<file path="config.mk">
export PLATFORM = asap7
export DESIGN_NAME = corevx_tlb_ctrl
export DESIGN_NICKNAME = d
export VERILOG_FILES = /design/src/rtl/corevx_tlb_pkg.sv /design/src/rtl/corevx_tlb_ctrl.sv
export SDC_FILE = /design/constraint.sdc
export NUM_CORES = 1
export LEC_CHECK = 0
export BUFFER_PORTS_ARGS = -buffer_cell BUFx2_ASAP7_75t_R
export CAP_MARGIN = 20
export CORE_MARGIN = 3
export CORE_UTILIZATION = 28
export CORNER = TC
export DETAILED_ROUTE_END_ITERATION = 12
export PLACE_DENSITY_LB_ADDON = 0.08
export RECOVER_POWER = 25
export SYNTH_ARGS = -nofsm -noshare
export SYNTH_HDL_FRONTEND = slang
export SYNTH_SLANG_ARGS = --single-unit
</file>
<file path="constraint.sdc">
# times in ps, capacitances in fF
create_clock -name clk -period 160 [get_ports clk]
set_input_delay 8 -clock clk [delete_from_list [all_inputs] [get_ports clk]]
set_output_delay 8 -clock clk [all_outputs]
set_load 2 [all_outputs]
</file>
<file path="src/rtl/corevx_tlb_pkg.sv">
// Shared command encodings, widths and controller state for the corevx TLB slice.
package corevx_tlb_pkg;

  localparam int unsigned VPN_W = 20;
  localparam int unsigned PPN_W = 22;
  localparam int unsigned TAG_W = 8;

  localparam logic [1:0] TLB_CMD_NONE       = 2'd0;
  localparam logic [1:0] TLB_CMD_RESOLVE    = 2'd1;
  localparam logic [1:0] TLB_CMD_WRITE      = 2'd2;
  localparam logic [1:0] TLB_CMD_INVALIDATE = 2'd3;

  typedef enum logic {
    ST_FLUSH = 1'b0,
    ST_READY = 1'b1
  } tlb_ctrl_state_e;

endpackage

// Legacy command macros resolve to the package constants so old call sites keep working.
`ifndef TLB_CMD_NONE
`define TLB_CMD_NONE corevx_tlb_pkg::TLB_CMD_NONE
`endif
`ifndef TLB_CMD_RESOLVE
`define TLB_CMD_RESOLVE corevx_tlb_pkg::TLB_CMD_RESOLVE
`endif
`ifndef TLB_CMD_WRITE
`define TLB_CMD_WRITE corevx_tlb_pkg::TLB_CMD_WRITE
`endif
`ifndef TLB_CMD_INVALIDATE
`define TLB_CMD_INVALIDATE corevx_tlb_pkg::TLB_CMD_INVALIDATE
`endif

</file>
<file path="src/rtl/corevx_tlb_ctrl.sv">
// Owns the corevx_tlb command port: invalidate walk after reset/flush, then
// arbitrates flush > refill write > resolve and returns resolve responses a cycle later.
module corevx_tlb_ctrl
  import corevx_tlb_pkg::*;
#(
  parameter int unsigned ENTRIES_W = 1
) (
  input  logic                 clk,
  input  logic                 rst,
  input  logic                 flush_req,
  output logic                 flush_done,
  output logic                 busy,
  input  logic                 wr_valid,
  output logic                 wr_ready,
  input  logic [VPN_W-1:0]     wr_vaddr,
  input  logic [PPN_W-1:0]     wr_phys,
  input  logic [TAG_W-1:0]     wr_accesstag,
  input  logic                 rs_valid,
  output logic                 rs_ready,
  input  logic [VPN_W-1:0]     rs_vaddr,
  output logic                 rs_resp_valid,
  output logic                 rs_hit,
  output logic [TAG_W-1:0]     rs_accesstag,
  output logic [PPN_W-1:0]     rs_phys,
  output logic [1:0]           tlb_command,
  output logic [ENTRIES_W-1:0] tlb_invalidate_set_index,
  output logic [VPN_W-1:0]     tlb_virtual_address_w,
  output logic [PPN_W-1:0]     tlb_phys_w,
  output logic [TAG_W-1:0]     tlb_accesstag_w,
  output logic [VPN_W-1:0]     tlb_virtual_address,
  input  logic                 tlb_hit,
  input  logic [TAG_W-1:0]     tlb_accesstag_r,
  input  logic [PPN_W-1:0]     tlb_phys_r
);

  localparam logic [ENTRIES_W-1:0] LAST_SET = {ENTRIES_W{1'b1}};

  tlb_ctrl_state_e      state_q, state_d;
  logic [ENTRIES_W-1:0] set_q, set_d;
  logic                 flush_done_q, flush_done_d;
  logic                 resp_valid_q, resp_valid_d;
  logic                 accept_s;
  logic                 wr_sel_s;
  logic                 rs_sel_s;

  // Arbitration and command selection for the current cycle.
  always_comb begin
    wr_sel_s                 = 1'b0;
    rs_sel_s                 = 1'b0;
    tlb_command              = TLB_CMD_NONE;
    tlb_invalidate_set_index = {ENTRIES_W{1'b0}};
    accept_s                 = (state_q == ST_READY) && !flush_req;
    if (state_q == ST_FLUSH) begin
      tlb_command              = TLB_CMD_INVALIDATE;
      tlb_invalidate_set_index = set_q;
    end else if (flush_req) begin
      tlb_command = TLB_CMD_NONE;
    end else if (wr_valid) begin
      wr_sel_s    = 1'b1;
      tlb_command = TLB_CMD_WRITE;
    end else if (rs_valid) begin
      rs_sel_s    = 1'b1;
      tlb_command = TLB_CMD_RESOLVE;
    end else begin
      tlb_command = TLB_CMD_NONE;
    end
  end

  assign busy     = (state_q == ST_FLUSH);
  assign wr_ready = accept_s;
  assign rs_ready = accept_s && !wr_valid;

  // Unselected write/resolve fields are forced to zero so the TLB sees clean buses.
  always_comb begin
    tlb_virtual_address_w = {VPN_W{1'b0}};
    tlb_phys_w            = {PPN_W{1'b0}};
    tlb_accesstag_w       = {TAG_W{1'b0}};
    tlb_virtual_address   = {VPN_W{1'b0}};
    if (wr_sel_s) begin
      tlb_virtual_address_w = wr_vaddr;
      tlb_phys_w            = wr_phys;
      tlb_accesstag_w       = wr_accesstag;
    end else if (rs_sel_s) begin
      tlb_virtual_address = rs_vaddr;
    end else begin
      tlb_virtual_address = {VPN_W{1'b0}};
    end
  end

  // Walk sequencing, flush restart and response strobe generation.
  always_comb begin
    state_d      = state_q;
    set_d        = set_q;
    flush_done_d = 1'b0;
    resp_valid_d = rs_sel_s;
    case (state_q)
      ST_FLUSH: begin
        if (flush_req) begin
          set_d = {ENTRIES_W{1'b0}};
        end else if (set_q == LAST_SET) begin
          state_d      = ST_READY;
          set_d        = {ENTRIES_W{1'b0}};
          flush_done_d = 1'b1;
        end else begin
          set_d = set_q + ENTRIES_W'(1'b1);
        end
      end
      ST_READY: begin
        if (flush_req) begin
          state_d = ST_FLUSH;
          set_d   = {ENTRIES_W{1'b0}};
        end else begin
          state_d = ST_READY;
        end
      end
      default: begin
        state_d      = ST_FLUSH;
        set_d        = {ENTRIES_W{1'b0}};
        resp_valid_d = 1'b0;
      end
    endcase
  end

  // State registers; reset restarts the walk at set 0 and drops any pending response.
  always_ff @(posedge clk or posedge rst) begin
    if (rst) begin
      state_q      <= ST_FLUSH;
      set_q        <= {ENTRIES_W{1'b0}};
      flush_done_q <= 1'b0;
      resp_valid_q <= 1'b0;
    end else begin
      state_q      <= state_d;
      set_q        <= set_d;
      flush_done_q <= flush_done_d;
      resp_valid_q <= resp_valid_d;
    end
  end

  assign flush_done    = flush_done_q;
  assign rs_resp_valid = resp_valid_q;
  // The TLB registers its lookup, so its result lines up with our delayed strobe.
  assign rs_hit        = resp_valid_q & tlb_hit;
  assign rs_accesstag  = resp_valid_q ? tlb_accesstag_r : {TAG_W{1'b0}};
  assign rs_phys       = resp_valid_q ? tlb_phys_r : {PPN_W{1'b0}};

endmodule

</file>
==> impl_results.md, run 1 <==
- Worst Path Max Fanout: 25
- Std-Cell Rows: 27
- Routed Wire Length: roughly 1400 um
- Routed vias: about 2,700
- Area grow syn2layout: 147%
- Die Span Y: roughly 14 um
- M3 wire len: between 400 and 500 um
- Final setup violation count: ~110
- Avg Cell Area, Syn: 0.109 um2
- CP arrival: 212 ps
- CP Launch Point: state_q
- Yosys top cell by area: AND4x2
- Pwr per Cell Area: ~7000 mW/mm2
- Post-place setup slack: -57.0 ps
- Crit share post-route: 138%
- Max frequency: 4540 MHz
- Initial Utilization: between 20% and 30%
- Ant diodes: 0
- Slew Limit Fails: 0
- GRT overflow: 0
- Pleak: 62.0 nW
- First-pass GRT wire length: 1870 um
- Drt initial violations: 143
- Die W: 13.7 um
- Worst EP required: ~150 ps
- Register bit total from synthesis: 4
- CTS tree: done
- Post-synthesis cell area: roughly 17 um2
- Share of cells above drive strength 1: between 80 and 90%
- Vias per cell: 6.42
- # port buffers: about 210
- Die ar.: ~190 um2
- Largest net degree at the start of global routing: between 50 and 60
- Vias in the first global route: about 2,500
- CORE AREA: between 50 and 60 um2
- M4 wire length: ~360 um
- Share of the synthesized area in the top cell type: between 30% and 40%
- RSZ-0062 raised after global routing: yes
- Cells after Synth: about 150
- Final Util: between 70% and 80%
- Max H-tree Level: 1
- R2R cell count: 4
- Setup slack after layout: -60.1 ps
- Final ANT Viol Nets: 0
- Total CTS buffers: 3
- Synth cell types: 21
- CTS Sinks: 4
- Wirelength per Cell: approximately 3.3 um
- Sequential-to-total area share from yosys stat: around 9.1%
- Setup CP Type: register to output port
- Longest Clk Path Bufs: 2
- First-pass iteration count of the detailed router: 3
- Maximum Capacitance Violations: 0
- Fin Setup TNS: -5087 ps
- Status: finished with violations
- Worst-Skew Late Latency: roughly 34 ps
- Ports: between 200 and 250
- Startpoint Class: register
- Worst r2r src: state_q
- Clock Skews: 1.57 ps
- Hold crit path type: input port to async pin
- DPL Wire Length: ~1100 um
- Syn. warnings: 1
- Top cells by area, synth: AND4x2, AND2x2, AND4x1
- M2 Routed Length: 399 um
- Final Hold Vio Count: 0
- Rel. slew slack: about three quarters
- Violations in the final reports: setup timing
- Worst slew pin tran: 78.3 ps
- GRT Overall Usage: slightly above 8%
- Worst vdd ir: roughly 0.0023 V
- CP Capture Type: output port
- Clock transition at path regs: 10 ps
- Most frequent cells in the layout: BUFx2, BUFx6f, AND4x2
- Post-layout nets: about 470
- Tmin final: 220 ps
- Root Driver: BUFx2
- Routability cong.: about 0.54
- DRC violations left: 0
- Most common cell after layout, fill and taps aside: BUFx2
- FILL cells: 280
## cells in the mapped netlist, drive strengths merged
| library cell | instances |
|---|---|
| AND4 | 70 |
| AND2 | 33 |
| BUF | 27 |
| INV | 8 |
| DFFASRHQN | 4 |
| AND3 | 2 |
| NOR2 | 2 |
| AO21 | 1 |
| AO31 | 1 |
| OA21 | 1 |
| OR3 | 1 |
| TIEHI | 1 |
| XNOR2 | 1 |
## metal layers
metal	vias up	global-route usage, %
M6	0	0
M1	992	-
M2	1292	14.1
M7	-	0
M3	300	11.3
M5	4	6.74
M4	101	9.82
## where the power goes
group | switching, mW | internal, mW | leakage (nW)
clock network | 0.0116 | 0.0188 | 0.205
registers | 0.00241 | 0.0265 | 0.619
logic | 0.112 | 0.116 | 61.2
## critical path: stages (launching register included)
cell,delay [ps]
DFFASRHQNx1,58
BUFx6f,32
INVx6,24
AND4x1,34
BUFx2,24
## area by class of cell
class                           instances  area, um2  share of cell area, %
Tap cell                               54       1.57                   3.83
Sequential cell                         4       1.52                   3.69
Clock buffer                            3      0.219                  0.532
Timing Repair inverter                  1      0.117                  0.284
Tie cell                                4      0.175                  0.426
Multi-Input combinational cell        115       14.0                   34.0
Inverter                                8      0.496                   1.21
Timing Repair Buffer                  230       23.0                   56.0
## flip-flops by register name, indices dropped and copies added, names as in the netlist
name / cells
rs_resp_valid: 1
flush_done: 1
state_q: 1
set_q: 1
## final timing paths
check | to | slack [ps]
setup / recovery | tlb_virtual_address_w[16] | -60
hold / removal | set_q | 11
setup reg to reg | set_q | -25
hold reg to reg | flush_done | 83
max in group asynchronous | flush_done | 135
min in group clk | state_q | 14
## through the flow
| stage | hold WS (ps) | area (um2) | power, mW | instances |
|---|---|---|---|---|
| 3_3_place_gp | 14.5 | 32.2 | 0.211 | 405 |
| 3_5_place_dp | 14.4 | 32.2 | 0.212 | 405 |
| 4_1_cts | 11.6 | 40.1 | 0.282 | 419 |
| 6_report | 11.1 | 41.1 | 0.287 | 419 |
| 5_1_grt | 10.8 | 41.1 | 0.299 | 419 |
| 2_1_floorplan | -4.55 | 16.8 | 0.150 | 155 |
## cells by family (layout without fill, tap and decap cells)
kind of cell | Yosys count | after routing | synth area share (%)
and+or+nand+nor | 108 | 111 | 67.0
buffers and inverters | 35 | 242 | 20.1
DFF | 4 | 4 | 9.11
AOI/OAI and AO/OA | 3 | 3 | 2.54
other | 1 | 4 | 0.263
xor gates and xnor gates | 1 | 1 | 0.964
## repair_timing
item                                    in CTS  in global routing
gates cloned                                 7                  0
hold buffers                                 2                  0
hold endpoints to repair                     4                  0
endpoints found under the setup margin     112                112
pin swaps                                   28                 19
setup buffers                                2                  1
resized for setup                          187                 18
Power figures use the tool's default switching activity.
==> run 2: changes to the inputs <==
- CORE_MARGIN: 3 -> not set
==> impl_results.md, run 2 (synthesis results as in run 1) <==
- Status: finished with violations
- Violations in the final reports: setup timing
- FILL cells: 312
- Ports: between 200 and 250
- Final Hold Vio Count: 0
- Fin Setup TNS: -5200 ps
- M4 wire length: between 150 and 200 um
- Worst-Skew Late Latency: approximately 34 ps
- Area grow syn2layout: 146%
- Max H-tree Level: 1
- Share of cells above drive strength 1: 87.9%
- Worst slew pin tran: about 76 ps
- Worst EP required: around 150 ps
- Drt initial violations: 43
- Routability cong.: between 0.5 and 0.6
- Routed Wire Length: 872 um
- Ant diodes: 0
- RSZ-0062 raised after global routing: yes
- Tot Pwr: 308 uW
- Final Util: a little over two thirds
- GRT Overall Usage: 10.6%
- GRT overflow: 0
- Most frequent CP cell: BUFx3
- Final setup violation count: 112
- Die ar.: 94.2 um2
- Crit share post-route: 140%
- CP cell instances: BUFx6f, BUFx3, NOR2x2, AND4x2, BUFx3
- Slowest stage delay, CP: roughly 58 ps
- DPL Wire Length: 642 um
- # port buffers: 214
- Vias per cell: just over 6
- Hold crit path type: input port to async pin
- Placed Instances: about 410
- CP Capture Type: output port
- DRC violations left: 0
- Post-Layout Cell Count: between 400 and 500
- Setup CP Type: register to output port
- Slew Limit Fails: 0
- Final ANT Viol Nets: 0
- Pleak: roughly 60 nW
- Routed vias: between 2,000 and 3,000
- Wirelength per Cell: just over 2 um
- Clock transition at path regs: 10 ps
- Maximum Capacitance Violations: 0
- First-pass iteration count of the detailed router: 2
- Worst vdd ir: ~0.0027 V
- Die Span Y: 9.71 um
- CTS Sinks: 4
- First-pass GRT wire length: between 1000 and 1500 um
- Startpoint Class: register
- Pwr per Cell Area: between 7000 and 8000 mW/mm2
- Most common cell after layout, fill and taps aside: BUFx2
- Worst Path Max Fanout: 6
- Std-Cell Rows: 28
- M3 wire len: ~340 um
- Crit-path slowest cell: DFFASRHQNx1
- Hold_ws: ~12 ps
- CTS tree: done
- Total CTS buffers: 3
- M2 Routed Length: ~320 um
- CP arrival: 215 ps
- Largest net degree at the start of global routing: 47
- Setup slack after layout: -63.3 ps
- Most frequent cells in the layout: BUFx2, BUFx3, BUFx6f
- Rel. slew slack: between 70 and 80%
- Clock Skews: between 1.5 and 2 ps
- CORE AREA: 58.0 um2
- Worst path buffer plus inverter count: 3
- Max frequency: 4480 MHz
- Vias in the first global route: around 2,400
- Post-layout nets: 480
- Die W: 9.71 um
- Longest Clk Path Bufs: 2
- CP delay by family, top: buffers and inverters
- Root Driver: BUFx2
- Initial Utilization: roughly 29%
- Tmin final: roughly 220 ps
run 2: layout make-up:
class,count,area [um2],area share [%]
Multi-Input combinational cell,114,13.8,33.9
Inverter,8,0.496,1.21
Tap cell,56,1.63,4.00
Timing Repair Buffer,239,23.0,56.2
Sequential cell,4,1.52,3.71
Tie cell,4,0.175,0.428
Clock buffer,3,0.219,0.535
run 2: path summary, 6_finish.rpt:
check	start	endpoint	slack (ps)	cells after the start
min in group clk	flush_req	rs_resp_valid	13	3
min reg2reg	set_q	flush_done	81	2
max reg2reg	state_q	set_q	-31	5
min	rst	rs_resp_valid	12	4
max in group asynchronous	rst	flush_done	135	4
max	state_q	tlb_virtual_address[14]	-63	5
run 2: what timing repair did:
item / 4_1_cts / 5_1_grt
hold buffers: 2 / 0
pin swaps: 10 / 13
setup endpoints to repair: 112 / 111
setup buffers: 4 / 5
gates resized for setup: 201 / 26
hold endpoints to repair: 4 / 0
gates cloned: 4 / 1
run 2: through the flow:
step,area [um2],worst slack [ps]
floorplan,16.8,-26.6
global placement,32.8,-41.4
detailed placement,32.8,-43.8
CTS,39.7,-59.2
global route,40.9,-69.1
finish,40.9,-63.3
run 2: layer usage:
| layer | track usage [%] | vias up |
|---|---|---|
| M7 | 0 | - |
| M6 | 0 | 0 |
| M5 | 4.31 | 2 |
| M4 | 7.68 | 83 |
| M3 | 16.9 | 296 |
| M2 | 23.5 | 1221 |
| M1 | - | 1005 |
run 2: where the power goes:
part / internal, mW / total (mW) / switching [mW]
Sequential: 0.0265 / 0.0288 / 0.00231
Combinational: 0.140 / 0.249 / 0.109
Clock: 0.0188 / 0.0304 / 0.0116
Total: 0.185 / 0.308 / 0.123
run 2: worst reg2reg max path, delay by kind of cell (launching register included):
| family | cells | stage delay, ps |
|---|---|---|
| flip-flops | 1 | 58 |
| XOR/XNOR | 1 | 28 |
| AND/OR/NAND/NOR | 1 | 19 |
| buffers and inverters | 3 | 68 |
==> run 3: changes to the inputs <==
- CORE_ASPECT_RATIO: not set -> 1.25
==> impl_results.md, run 3 (synthesis results as in run 1) <==
- Status: finished with violations
- Violations in the final reports: setup timing
- M3 wire len: 340 um
- Area grow syn2layout: 147%
- Share of cells above drive strength 1: 87.9%
- Max H-tree Level: 1
- Maximum Capacitance Violations: 0
- Clock transition at path regs: around 9.3 ps
- Final ANT Viol Nets: 0
- Placed Instances: between 400 and 500
- Most common cell after layout, fill and taps aside: BUFx2
- Post-Layout Cell Count: between 400 and 500
- GRT Overall Usage: a little over a tenth
- Routed Wire Length: between 800 and 900 um
- DRC violations left: 0
- Longest Clk Path Bufs: 2
- Root Driver: BUFx2
- Pleak: approximately 61 nW
- CP Capture Type: output port
- Worst vdd ir: ~0.0024 V
- GRT overflow: 0
- Largest net degree at the start of global routing: 36
- Slew Limit Fails: 0
- Die ar.: between 90 and 100 um2
- FILL cells: approximately 290
- Most frequent cells in the layout: BUFx2, BUFx3, BUFx6f
- Drt initial violations: 38
- Rel. slew slack: ~75%
- First-pass GRT wire length: 1300 um
- Design Area, Final: slightly above 40 um2
- CORE AREA: ~57 um2
- M4 wire length: 170 um
- Setup CP Type: register to output port
- Initial Utilization: around 29%
- Routed vias: 2,630
- Ports: around 220
- Die W: a little under 9 um
- Crit share post-route: 138%
- Placement-stage cell area: between 30 and 40 um2
- Worst r2r src: state_q
- Max frequency: 4510 MHz
- Worst-Skew Late Latency: about 34 ps
- Startpoint Class: register
- CP arrival: 214 ps
- Final Hold Vio Count: 0
- Wirelength per Cell: 2.02 um
- CP Launch Point: state_q
- Total CTS buffers: 3
- Worst EP required: approximately 150 ps
- Routability cong.: ~0.54
- Post-layout nets: 480
- Worst slew pin tran: between 70 and 80 ps
- CTS tree: done
- Vias in the first global route: 2,579
- Setup slack after layout: -61.6 ps
- DPL Wire Length: 640 um
- RSZ-0062 raised after global routing: yes
- First-pass iteration count of the detailed router: 2
- Die Span Y: approximately 11 um
- Std-Cell Rows: 31
- Ant diodes: 0
- Hold crit path type: input port to async pin
- Final setup violation count: 110
- Vias per cell: ~6.1
- M2 Routed Length: a little under 300 um
- # port buffers: roughly 210
- Clock Skews: 1.05 ps
- Worst Path Max Fanout: 6
- Pwr per Cell Area: between 7000 and 8000 mW/mm2
- CTS Sinks: 4
- Tmin final: 222 ps
==> run 3: cell types whose count changed in the layout (fill, tap and decap cells not counted) <==
cell / delta
BUFx3: -10
INVx2: -1
INVx5: +1
BUFx2: +4
BUFx6f: +7
BUFx12f: -1
NOR2x2: -1
INVx3: +1
==> run 3: layer usage <==
layer  GRT usage [%]  vias to the layer above  part of all wire [%]
M1                 -                     1004                     -
M2              21.7                     1227                    33
M5              4.98                        0                   8.8
M4              8.01                       96                    19
M7                 0                        -                     0
M3              18.6                      303                    39
M6                 0                        0                     0
==> run 3: worst max-delay path: stages, from the launching register on <==
cell and delay [ps]:
DFFASRHQNx1 58, BUFx6f 30, INVx8 14, BUFx6f 20
AND4x2 36, BUFx6f 19
==> run 3: final cells by class <==
type	instances	area (um2)	share of cell area [%]
Multi-Input combinational cell	113	13.7	33.3
Timing Repair Buffer	239	23.2	56.2
Tie cell	4	0.175	0.425
Clock buffer	3	0.219	0.531
Inverter	8	0.510	1.24
Sequential cell	4	1.52	3.68
Tap cell	62	1.81	4.39
Timing Repair inverter	1	0.102	0.248
==> run 3: what timing repair did <==
action,in CTS,in global routing
gates resized for setup,222,4
cloned,6,0
setup buffers,1,0
hold endpoints to repair,4,0
hold buffers,2,0
setup endpoints to repair,111,111
pin swaps,11,10
==> run 3: where the power goes <==
part           total [mW]  switching, mW  internal (mW)
clock              0.0301         0.0113         0.0188
sequential         0.0286        0.00213         0.0265
combinational       0.252          0.111          0.142
==> run 3: per-stage QoR <==
step / setup slack, ps / TNS [ps] / hold slack, ps / power [mW] / util (%)
global route: -66.9 / -5803 / 13.9 / 0.323 / 71.7
detailed placement: -29.9 / -1542 / 14.5 / 0.233 / 58.2
finish: -61.6 / -5046 / 14.7 / 0.311 / 71.7
floorplan: -26.6 / -1633 / -4.55 / 0.150 / -
CTS: -59.2 / -5127 / 12.1 / 0.310 / 71.3
global placement: -28.7 / -1516 / 14.6 / 0.232 / 58.2
==> run 3: path summary, 6_finish.rpt <==
path                                             to  cells past startpoint  slack [ps]
max                        tlb_virtual_address_w[5]                      5         -62
min                                      flush_done                      4          15
max reg2reg                                   set_q                      4         -21
min reg2reg                              flush_done                      2          75
max in group asynchronous                     set_q                      4         132
min in group clk                      rs_resp_valid                      2          17
